### src/rtl/mem_bridge_pkg.sv
// -----------------------------------------------------------------------------
// mem_bridge_pkg
// Shared definitions for the cache-line-to-word memory bridge.
//   - FSM state encoding
//   - Burst geometry (BEATS, BEAT_W)
//   - Default parameter values, including the default beat-ack timeout used
//     when the bridge is built with MEM_BRIDGE_TIMEOUT_EN defined
// No ports (package).
// -----------------------------------------------------------------------------
package mem_bridge_pkg;

    localparam int LINE_W_DEF         = 256;
    localparam int WORD_W_DEF         = 32;
    localparam int ADDR_W_DEF         = 28;
    localparam int BEATS              = 8;
    localparam int BEAT_W             = 3;
    localparam int TIMEOUT_CYCLES_DEF = 255;

    typedef enum logic [1:0] {
        ST_IDLE        = 2'b00,
        ST_READ_BURST  = 2'b01,
        ST_WRITE_BURST = 2'b10,
        ST_DONE        = 2'b11
    } state_e;

    // Beat index of the following beat; wraps from the last beat back to 0.
    function automatic logic [BEAT_W-1:0] next_beat(input logic [BEAT_W-1:0] beat);
        return beat + 3'd1;
    endfunction

endpackage

### src/rtl/mem_line_bridge_if.sv
// -----------------------------------------------------------------------------
// mem_line_bridge_if
// Bundles the controller-side line handshake and the external word bus.
//   line_addr/line_wr/line_rw/line_valid : line request from the controller
//   line_rd/line_ready/line_err          : line completion to the controller
//   ext_addr/ext_wdata/ext_we/ext_req    : beat request to external memory
//   ext_rdata/ext_ack                    : beat completion from external memory
// Modports:
//   slave  - the bridge itself
//   master - the environment (controller + memory) driving the bridge
// -----------------------------------------------------------------------------
interface mem_line_bridge_if
    import mem_bridge_pkg::*;
#(
    parameter int LINE_W = LINE_W_DEF,
    parameter int WORD_W = WORD_W_DEF,
    parameter int ADDR_W = ADDR_W_DEF
);

    logic [ADDR_W-1:0]        line_addr;
    logic [LINE_W-1:0]        line_wr;
    logic                     line_rw;
    logic                     line_valid;
    logic [LINE_W-1:0]        line_rd;
    logic                     line_ready;
    logic                     line_err;
    logic [ADDR_W+BEAT_W-1:0] ext_addr;
    logic [WORD_W-1:0]        ext_wdata;
    logic                     ext_we;
    logic                     ext_req;
    logic [WORD_W-1:0]        ext_rdata;
    logic                     ext_ack;

    modport slave (
        input  line_addr, line_wr, line_rw, line_valid,
        output line_rd, line_ready, line_err,
        output ext_addr, ext_wdata, ext_we, ext_req,
        input  ext_rdata, ext_ack
    );

    modport master (
        output line_addr, line_wr, line_rw, line_valid,
        input  line_rd, line_ready, line_err,
        input  ext_addr, ext_wdata, ext_we, ext_req,
        output ext_rdata, ext_ack
    );

endinterface

### src/rtl/mem_beat_buffer.sv
// -----------------------------------------------------------------------------
// mem_beat_buffer
// One LINE_W register shared by read assembly and write serialisation.
// Ports:
//   clk, rst_n  : clock, synchronous active-low reset
//   load_en     : load the whole line from load_line (has priority)
//   load_line   : line to load
//   wr_en       : write wr_word into slot wr_beat
//   wr_beat     : slot index, slot 0 = bits [WORD_W-1:0]
//   wr_word     : word written into the slot
//   rd_beat     : slot index for rd_word
//   rd_word     : current content of slot rd_beat
//   line_nxt    : value the register takes at the next edge; lets the owner
//                 capture a line that includes the word written this cycle
// -----------------------------------------------------------------------------
module mem_beat_buffer
    import mem_bridge_pkg::*;
#(
    parameter int LINE_W = LINE_W_DEF,
    parameter int WORD_W = WORD_W_DEF,
    parameter int SLOT_W = BEAT_W
) (
    input  logic              clk,
    input  logic              rst_n,
    input  logic              load_en,
    input  logic [LINE_W-1:0] load_line,
    input  logic              wr_en,
    input  logic [SLOT_W-1:0] wr_beat,
    input  logic [WORD_W-1:0] wr_word,
    input  logic [SLOT_W-1:0] rd_beat,
    output logic [WORD_W-1:0] rd_word,
    output logic [LINE_W-1:0] line_nxt
);

    logic [LINE_W-1:0] line_r;

    // Next line value: whole-line load wins over a single-slot write.
    always_comb begin
        line_nxt = line_r;
        if (load_en) begin
            line_nxt = load_line;
        end else if (wr_en) begin
            line_nxt[wr_beat*WORD_W +: WORD_W] = wr_word;
        end else begin
            line_nxt = line_r;
        end
    end

    // Line storage register.
    always_ff @(posedge clk) begin
        if (!rst_n) begin
            line_r <= '0;
        end else begin
            line_r <= line_nxt;
        end
    end

    assign rd_word = line_r[rd_beat*WORD_W +: WORD_W];

endmodule

### src/rtl/mem_line_bridge.sv
// -----------------------------------------------------------------------------
// mem_line_bridge
// Performs each 256-bit line read/write request as an 8-beat, 32-bit burst on
// the external word bus and completes it with a one-cycle line_ready pulse.
// Ports:
//   clk   : single clock, rising edge
//   rst_n : synchronous active-low reset
//   bus   : mem_line_bridge_if.slave (line handshake + external word bus)
// Build option:
//   MEM_BRIDGE_TIMEOUT_EN - when defined, a beat left unacknowledged for
//   TIMEOUT_CYCLES cycles aborts the burst with line_ready=1, line_err=1.
//   When undefined the bridge waits forever and line_err stays 0.
// All outputs are driven from registers.
// -----------------------------------------------------------------------------
module mem_line_bridge
    import mem_bridge_pkg::*;
#(
    parameter int LINE_W = LINE_W_DEF,
    parameter int WORD_W = WORD_W_DEF,
    parameter int ADDR_W = ADDR_W_DEF
`ifdef MEM_BRIDGE_TIMEOUT_EN
    ,
    parameter int TIMEOUT_CYCLES = TIMEOUT_CYCLES_DEF
`endif
) (
    input  logic            clk,
    input  logic            rst_n,
    mem_line_bridge_if.slave bus
);

    localparam int EXT_AW = ADDR_W + BEAT_W;

    state_e              state_r;
    logic [BEAT_W-1:0]   beat_r;
    logic [ADDR_W-1:0]   addr_r;
    logic [LINE_W-1:0]   line_rd_r;
    logic                line_ready_r;
    logic                line_err_r;
    logic                ext_req_r;
    logic                ext_we_r;
    logic [EXT_AW-1:0]   ext_addr_r;
    logic [WORD_W-1:0]   ext_wdata_r;

    logic                buf_load_s;
    logic                buf_wr_s;
    logic                last_beat_s;
    logic [BEAT_W-1:0]   beat_nxt_s;
    logic [WORD_W-1:0]   buf_rd_word_s;
    logic [LINE_W-1:0]   buf_line_nxt_s;

`ifdef MEM_BRIDGE_TIMEOUT_EN
    localparam int TO_CNT_W = $clog2(TIMEOUT_CYCLES + 1);
    logic [TO_CNT_W-1:0] to_cnt_r;
`endif

    // Buffer control: load on accept, fill slot `beat` on each read ack.
    always_comb begin
        buf_load_s  = (state_r == ST_IDLE) && bus.line_valid;
        buf_wr_s    = (state_r == ST_READ_BURST) && bus.ext_ack;
        beat_nxt_s  = next_beat(beat_r);
        last_beat_s = (beat_r == BEAT_W'(BEATS - 1));
    end

    // Reads fill slot `beat` while slot `beat+1` still holds the latched
    // write line, so the next ext_wdata is always the latched line word.
    mem_beat_buffer #(
        .LINE_W (LINE_W),
        .WORD_W (WORD_W),
        .SLOT_W (BEAT_W)
    ) u_beat_buffer (
        .clk       (clk),
        .rst_n     (rst_n),
        .load_en   (buf_load_s),
        .load_line (bus.line_wr),
        .wr_en     (buf_wr_s),
        .wr_beat   (beat_r),
        .wr_word   (bus.ext_rdata),
        .rd_beat   (beat_nxt_s),
        .rd_word   (buf_rd_word_s),
        .line_nxt  (buf_line_nxt_s)
    );

    // Bridge FSM, beat counter, ack timeout and registered outputs.
    always_ff @(posedge clk) begin
        if (!rst_n) begin
            state_r      <= ST_IDLE;
            beat_r       <= '0;
            addr_r       <= '0;
            line_rd_r    <= '0;
            line_ready_r <= 1'b0;
            line_err_r   <= 1'b0;
            ext_req_r    <= 1'b0;
            ext_we_r     <= 1'b0;
            ext_addr_r   <= '0;
            ext_wdata_r  <= '0;
`ifdef MEM_BRIDGE_TIMEOUT_EN
            to_cnt_r     <= '0;
`endif
        end else begin
            case (state_r)
                ST_IDLE: begin
                    line_ready_r <= 1'b0;
                    line_err_r   <= 1'b0;
                    if (bus.line_valid) begin
                        addr_r      <= bus.line_addr;
                        beat_r      <= '0;
                        ext_req_r   <= 1'b1;
                        ext_we_r    <= bus.line_rw;
                        ext_addr_r  <= {bus.line_addr, {BEAT_W{1'b0}}};
                        ext_wdata_r <= bus.line_wr[WORD_W-1:0];
`ifdef MEM_BRIDGE_TIMEOUT_EN
                        to_cnt_r    <= '0;
`endif
                        state_r     <= bus.line_rw ? ST_WRITE_BURST : ST_READ_BURST;
                    end else begin
                        state_r <= ST_IDLE;
                    end
                end

                ST_READ_BURST, ST_WRITE_BURST: begin
                    if (bus.ext_ack) begin
                        beat_r <= beat_nxt_s;
`ifdef MEM_BRIDGE_TIMEOUT_EN
                        to_cnt_r <= '0;
`endif
                        if (last_beat_s) begin
                            state_r      <= ST_DONE;
                            ext_req_r    <= 1'b0;
                            line_ready_r <= 1'b1;
                            // Capture includes the final word landing this edge.
                            if (state_r == ST_READ_BURST) begin
                                line_rd_r <= buf_line_nxt_s;
                            end else begin
                                line_rd_r <= line_rd_r;
                            end
                        end else begin
                            ext_addr_r  <= {addr_r, beat_nxt_s};
                            ext_wdata_r <= buf_rd_word_s;
                        end
                    end
`ifdef MEM_BRIDGE_TIMEOUT_EN
                    else if (to_cnt_r == TO_CNT_W'(TIMEOUT_CYCLES - 1)) begin
                        // Abort: partial read data never reaches line_rd.
                        state_r      <= ST_DONE;
                        beat_r       <= '0;
                        to_cnt_r     <= '0;
                        ext_req_r    <= 1'b0;
                        line_ready_r <= 1'b1;
                        line_err_r   <= 1'b1;
                    end else begin
                        to_cnt_r <= to_cnt_r + TO_CNT_W'(1);
                    end
`else
                    else begin
                        state_r <= state_r;
                    end
`endif
                end

                ST_DONE: begin
                    // line_valid deliberately ignored here.
                    line_ready_r <= 1'b0;
                    line_err_r   <= 1'b0;
                    state_r      <= ST_IDLE;
                end

                default: begin
                    state_r      <= ST_IDLE;
                    beat_r       <= '0;
                    line_ready_r <= 1'b0;
                    line_err_r   <= 1'b0;
                    ext_req_r    <= 1'b0;
                end
            endcase
        end
    end

    assign bus.line_rd    = line_rd_r;
    assign bus.line_ready = line_ready_r;
    assign bus.line_err   = line_err_r;
    assign bus.ext_req    = ext_req_r;
    assign bus.ext_we     = ext_we_r;
    assign bus.ext_addr   = ext_addr_r;
    assign bus.ext_wdata  = ext_wdata_r;

endmodule

### src/flat_wrapper.sv
// flat-port wrapper written by rule: the top's interface ports become plain ports
module mem_line_bridge_flat import mem_bridge_pkg::*;
#(
    parameter int LINE_W = LINE_W_DEF,
    parameter int WORD_W = WORD_W_DEF,
    parameter int ADDR_W = ADDR_W_DEF

)
  (clk, rst_n, bus_line_addr, bus_line_wr, bus_line_rw, bus_line_valid, bus_line_rd, bus_line_ready, bus_line_err, bus_ext_addr, bus_ext_wdata, bus_ext_we, bus_ext_req, bus_ext_rdata, bus_ext_ack);
  mem_line_bridge_if #(.LINE_W(LINE_W), .WORD_W(WORD_W), .ADDR_W(ADDR_W)) bus_i ();
  input  logic clk;
  input  logic rst_n;
  input wire logic [$bits(bus_i.line_addr)-1:0] bus_line_addr;
  input wire logic [$bits(bus_i.line_wr)-1:0] bus_line_wr;
  input wire logic [$bits(bus_i.line_rw)-1:0] bus_line_rw;
  input wire logic [$bits(bus_i.line_valid)-1:0] bus_line_valid;
  output wire logic [$bits(bus_i.line_rd)-1:0] bus_line_rd;
  output wire logic [$bits(bus_i.line_ready)-1:0] bus_line_ready;
  output wire logic [$bits(bus_i.line_err)-1:0] bus_line_err;
  output wire logic [$bits(bus_i.ext_addr)-1:0] bus_ext_addr;
  output wire logic [$bits(bus_i.ext_wdata)-1:0] bus_ext_wdata;
  output wire logic [$bits(bus_i.ext_we)-1:0] bus_ext_we;
  output wire logic [$bits(bus_i.ext_req)-1:0] bus_ext_req;
  input wire logic [$bits(bus_i.ext_rdata)-1:0] bus_ext_rdata;
  input wire logic [$bits(bus_i.ext_ack)-1:0] bus_ext_ack;
  assign bus_i.line_addr = bus_line_addr;
  assign bus_i.line_wr = bus_line_wr;
  assign bus_i.line_rw = bus_line_rw;
  assign bus_i.line_valid = bus_line_valid;
  assign bus_line_rd = bus_i.line_rd;
  assign bus_line_ready = bus_i.line_ready;
  assign bus_line_err = bus_i.line_err;
  assign bus_ext_addr = bus_i.ext_addr;
  assign bus_ext_wdata = bus_i.ext_wdata;
  assign bus_ext_we = bus_i.ext_we;
  assign bus_ext_req = bus_i.ext_req;
  assign bus_i.ext_rdata = bus_ext_rdata;
  assign bus_i.ext_ack = bus_ext_ack;
  mem_line_bridge #(.LINE_W(LINE_W), .WORD_W(WORD_W), .ADDR_W(ADDR_W)) u_core (.clk(clk), .rst_n(rst_n), .bus(bus_i));
endmodule
### config.mk
export PLATFORM = ihp-sg13g2
export DESIGN_NAME = mem_line_bridge_flat
export DESIGN_NICKNAME = d
export VERILOG_FILES = /design/src/rtl/mem_bridge_pkg.sv /design/src/rtl/mem_line_bridge_if.sv /design/src/rtl/mem_beat_buffer.sv /design/src/rtl/mem_line_bridge.sv /design/src/flat_wrapper.sv
export SDC_FILE = /design/constraint.sdc
export NUM_CORES = 2
export LEC_CHECK = 0
export BUFFER_PORTS_ARGS = -buffer_cell sg13g2_buf_4
export CORE_MARGIN = 20
export CORE_UTILIZATION = 56
export DETAILED_ROUTE_END_ITERATION = 6
export PLACE_DENSITY = 0.79
export SLEW_MARGIN = 20
export SYNTH_ARGS = -nofsm -noshare
export SYNTH_HDL_FRONTEND = slang
export SYNTH_SLANG_ARGS = --single-unit
### constraint.sdc
create_clock -name clk -period 1.6 [get_ports clk]
set_input_delay 0.08 -clock clk [delete_from_list [all_inputs] [get_ports clk]]
set_output_delay 0.08 -clock clk [all_outputs]
set_load 0.01 [all_outputs]
==> results.yml <==
final_layout:
  finalNetCount: 5295
  final_layout_size_suffix_gt1_share_pct: 20.1
  antenna_cells: 0
  synthToLayoutAreaGrowth_pct: 40.7
power_and_ir_drop:
  pwr-share-clk_pct: 33.8
  p_leak_nw: 1990
  total_power_w: 0.0404
  swShare_pct: 19.0
  power_density_nw_per_um2: 508
  comb_power_share_pct: 11.6
  ir_drop_uv: 45100
  p_seq_share_pct: 54.6
  switching_power_w: 0.00769
  internal_power_w: 0.0328
synth:
  synth_warnings: 1
  synthTopCellsByArea: "dfrbpq_1, o21ai_1, mux2_1"
  yosysUniqueCellTypes: 40
  synth-simple-area-share_pct: 15.8
  ys_seq_area_share_pct: 53.0
  synthMuxAreaShare_pct: 7.93
  synth_xor_area_share_pct: 0.0514
  synth_compound_area_share_pct: 14.9
  synth_top_area_share_pct: 53.0
  synthCells: 3132
  syn_area_um2: 56500
  syn_avg_cell_area_um2: 18.0
  synth_comb_area_leader: "simple AND/OR/NAND/NOR gates"
  ys_ff_latch: 611
  synth_top_area_cell: "dfrbpq_1"
status:
  violations: "max-fanout violations"
  status: "finished with violations"
grt:
  grt_pass1_wl_um: 253000
  grt_max_degree: 17
  antenna_found_initial: 1
  grt_usage_pct: 17.8
  overflow: 0
  grt_pass1_vias: 29900
clock_network:
  clock_latency_ps: 350
  clk_pin_slew_worst_paths_ps: 30
  cts.sinks: 611
  cts.path.max_buffers: 3
  tritoncts: "done"
  root_buffer: "buf_16"
  cts-htree-levels: 4
  numCtsBuffers: 94
placed_design:
  post-place-ws_ps: -52.4
  gp_congestion: 0.614
  dp_hpwl_um: 135000
  port_buffers: 642
detailed_routing:
  via_per_inst: 6.10
  drc: 0
  ant_nets: 0
  totalWireLength_um: 180000
  dr.pass1.iters: 5
  wl_per_cell_um: 36.2
  vias: 30400
  drt_iter0_markers: 2411
timing:
  rsz0062_at_grt: "yes"
  setup_viol: 0
  fin_crit_sh_pct: 99.1
  skew_ps: 12.2
  slew_violations: 0
  min_period_ps: 1590
  drv_fanout: 1
  setup_slack_ps: 13.7
  max_freq_mhz: 630
  hold_viol: 0
  worst_slew_margin_rel_pct: 84.7
  tightest_slew_ps: 384
worst_setup_path:
  arrival_ps: 1750
  setup.worst_path.end: "u_core.bus.line_rd[25]"
  crit_required_ps: 1770
  crit_start: "u_core.beat_r[2]"
  slowest_stage: "dfrbpq_1"
  reg2regPathDepth: 7
  endpoint_kind: "flop"
  critPathLaunchType: "flop"
  critPathKind: "flop to flop"
  regToRegSetupSlack_ps: 10
  crit_fanout: 8
  r2r-end: "u_core.bus.line_rd[25]"
  critical-path-max-stage-delay_ps: 270
  crit_path_cell_trace: "nand2b_2 > nor3_2 > nand2_2 > buf_8 > buf_2 > buf_1 > o21ai_1"
  reg2reg_from: "u_core.beat_r[2]"
floorplan:
  tapCellCount: 0
  die_h_um: 358
  die_w_um: 358
  dieArea_um2: 128000
  core_um2: 99500
  start_util_pct: 56.8
  num_rows: 83
  io_pins: 644
flow_run:
  drv_cap: 0
min_path:
  worstHoldPathType: "primary input to flop"
  holdPathStages: 3
## layout by cell type (no fill, tap or decap), types with 36 or more instances in the layout
master,n
nand2_1,393
nor3_1,44
nor2_2,105
mux2_1,224
nand3_1,36
buf_1,372
buf_16,98
nor2_1,375
dlygate4sd3_1,311
tiehi,611
a22oi_1,46
buf_4,667
dfrbpq_1,609
a21oi_1,121
buf_2,86
a221oi_1,125
o21ai_1,546
nor2b_1,108
## power by group through the flow
stage	Sequential [W]	Clock (W)	Combinational (W)
3_5_place_dp	0.0222	0	0.00392
2_1_floorplan	0.0221	0	0.00236
4_1_cts	0.0221	0.0135	0.00447
5_1_grt	0.0221	0.0141	0.00500
3_3_place_gp	0.0222	0	0.00387
6_report	0.0221	0.0137	0.00470
## worst max-delay path, delay by kind of cell (launching register included)
kind / cells / cell delay [ps]
buffers and inverters: 3 / 430
DFF: 1 / 270
and+or+nand+nor: 3 / 480
AOI/OAI and AO/OA: 1 / 230
## what timing repair did
action                                  4_1_cts  5_1_grt
pin swaps                                     0        4
hold buffers                                310        1
resized for setup                             2       16
hold endpoints to repair                    356        1
endpoints found under the setup margin       12      214
setup buffers                                 0        8
## synthesized netlist by cell type
library cell,instances
a21o_1,2
a21o_2,1
a21oi_1,121
a21oi_2,1
a221oi_1,125
a22oi_1,46
and2_1,3
and3_1,2
buf_1,107
buf_16,25
buf_2,94
buf_4,44
buf_8,53
dfrbpq_1,611
inv_1,6
inv_2,1
mux2_1,224
mux4_1,11
nand2_1,394
nand2_2,3
nand2b_1,2
nand2b_2,2
nand3_1,36
nand4_1,2
nor2_1,376
nor2_2,104
nor2b_1,109
nor2b_2,3
nor3_1,44
nor3_2,4
nor4_1,1
nor4_2,1
o21ai_1,546
or2_1,21
or3_1,1
or4_1,2
tiehi,1
tielo,1
xnor2_1,1
xor2_1,1
## logic make-up after synthesis
group           count (synthesis)
buf+inv                       330
xor+xnor                        2
compound gates                842
flops                         611
other cells                     2
simple gates                 1110
mux                           235
## sequential cells by signal (all words and copies together) (netlist names)
signal                       count
u_core.bus.line_ready            1
u_core.bus.ext_req               1
u_core.state_r                   2
u_core.beat_r                    3
u_core.u_beat_buffer.line_r    256
u_core.bus.ext_wdata            32
u_core.addr_r                   28
u_core.bus.line_rd             256
u_core.bus.ext_we                1
u_core.bus.ext_addr             31
## per-stage QoR
stage	util [%]	cell area (um^2)	TNS (ps)	cells	hold slack (ps)
floorplan	-	61000	0	3742	186
global placement	70.2	69900	0	4558	255
detailed placement	70.2	69900	-239	4559	260
CTS	79.8	79400	0	4967	3.04
global route	79.9	79500	-72.1	4976	10.0
finish	79.9	79500	0	4976	68.1
## per-layer routing
metal	wire (um)	track usage [%]	part of all wire (%)	vias to the layer above
Metal5	1570	0.446	0.87	-
Metal4	13300	1.53	7.4	59
Metal3	80700	28.6	45	1567
Metal2	84500	42.1	47	14300
Metal1	-	-	-	14400
## cell type report
| cell class | instances | area [um^2] |
|---|---|---|
| Tie cell | 612 | 4440 |
| Timing Repair Buffer | 1459 | 18800 |
| Sequential cell | 611 | 29900 |
| Multi-Input combinational cell | 2189 | 21900 |
| Fill cell | 3679 | 20000 |
| Clock buffer | 98 | 4450 |
| Inverter | 7 | 39.9 |
## how the worst min path moves through the flow
| stage | from | endpoint | slack [ps] |
|---|---|---|---|
| 6_report | bus_line_wr[67] | u_core.u_beat_buffer.line_r[67] | 70 |
| 3_3_place_gp | bus_line_addr[19] | u_core.addr_r[19] | 250 |
| 5_1_grt | bus_ext_rdata[31] | u_core.u_beat_buffer.line_r[63] | 10 |
| 2_1_floorplan | bus_line_addr[0] | u_core.addr_r[0] | 190 |
| 4_1_cts | bus_line_wr[67] | u_core.u_beat_buffer.line_r[67] | 3 |
| 3_5_place_dp | bus_line_addr[2] | u_core.addr_r[2] | 260 |
Power figures use the tool's default switching activity.
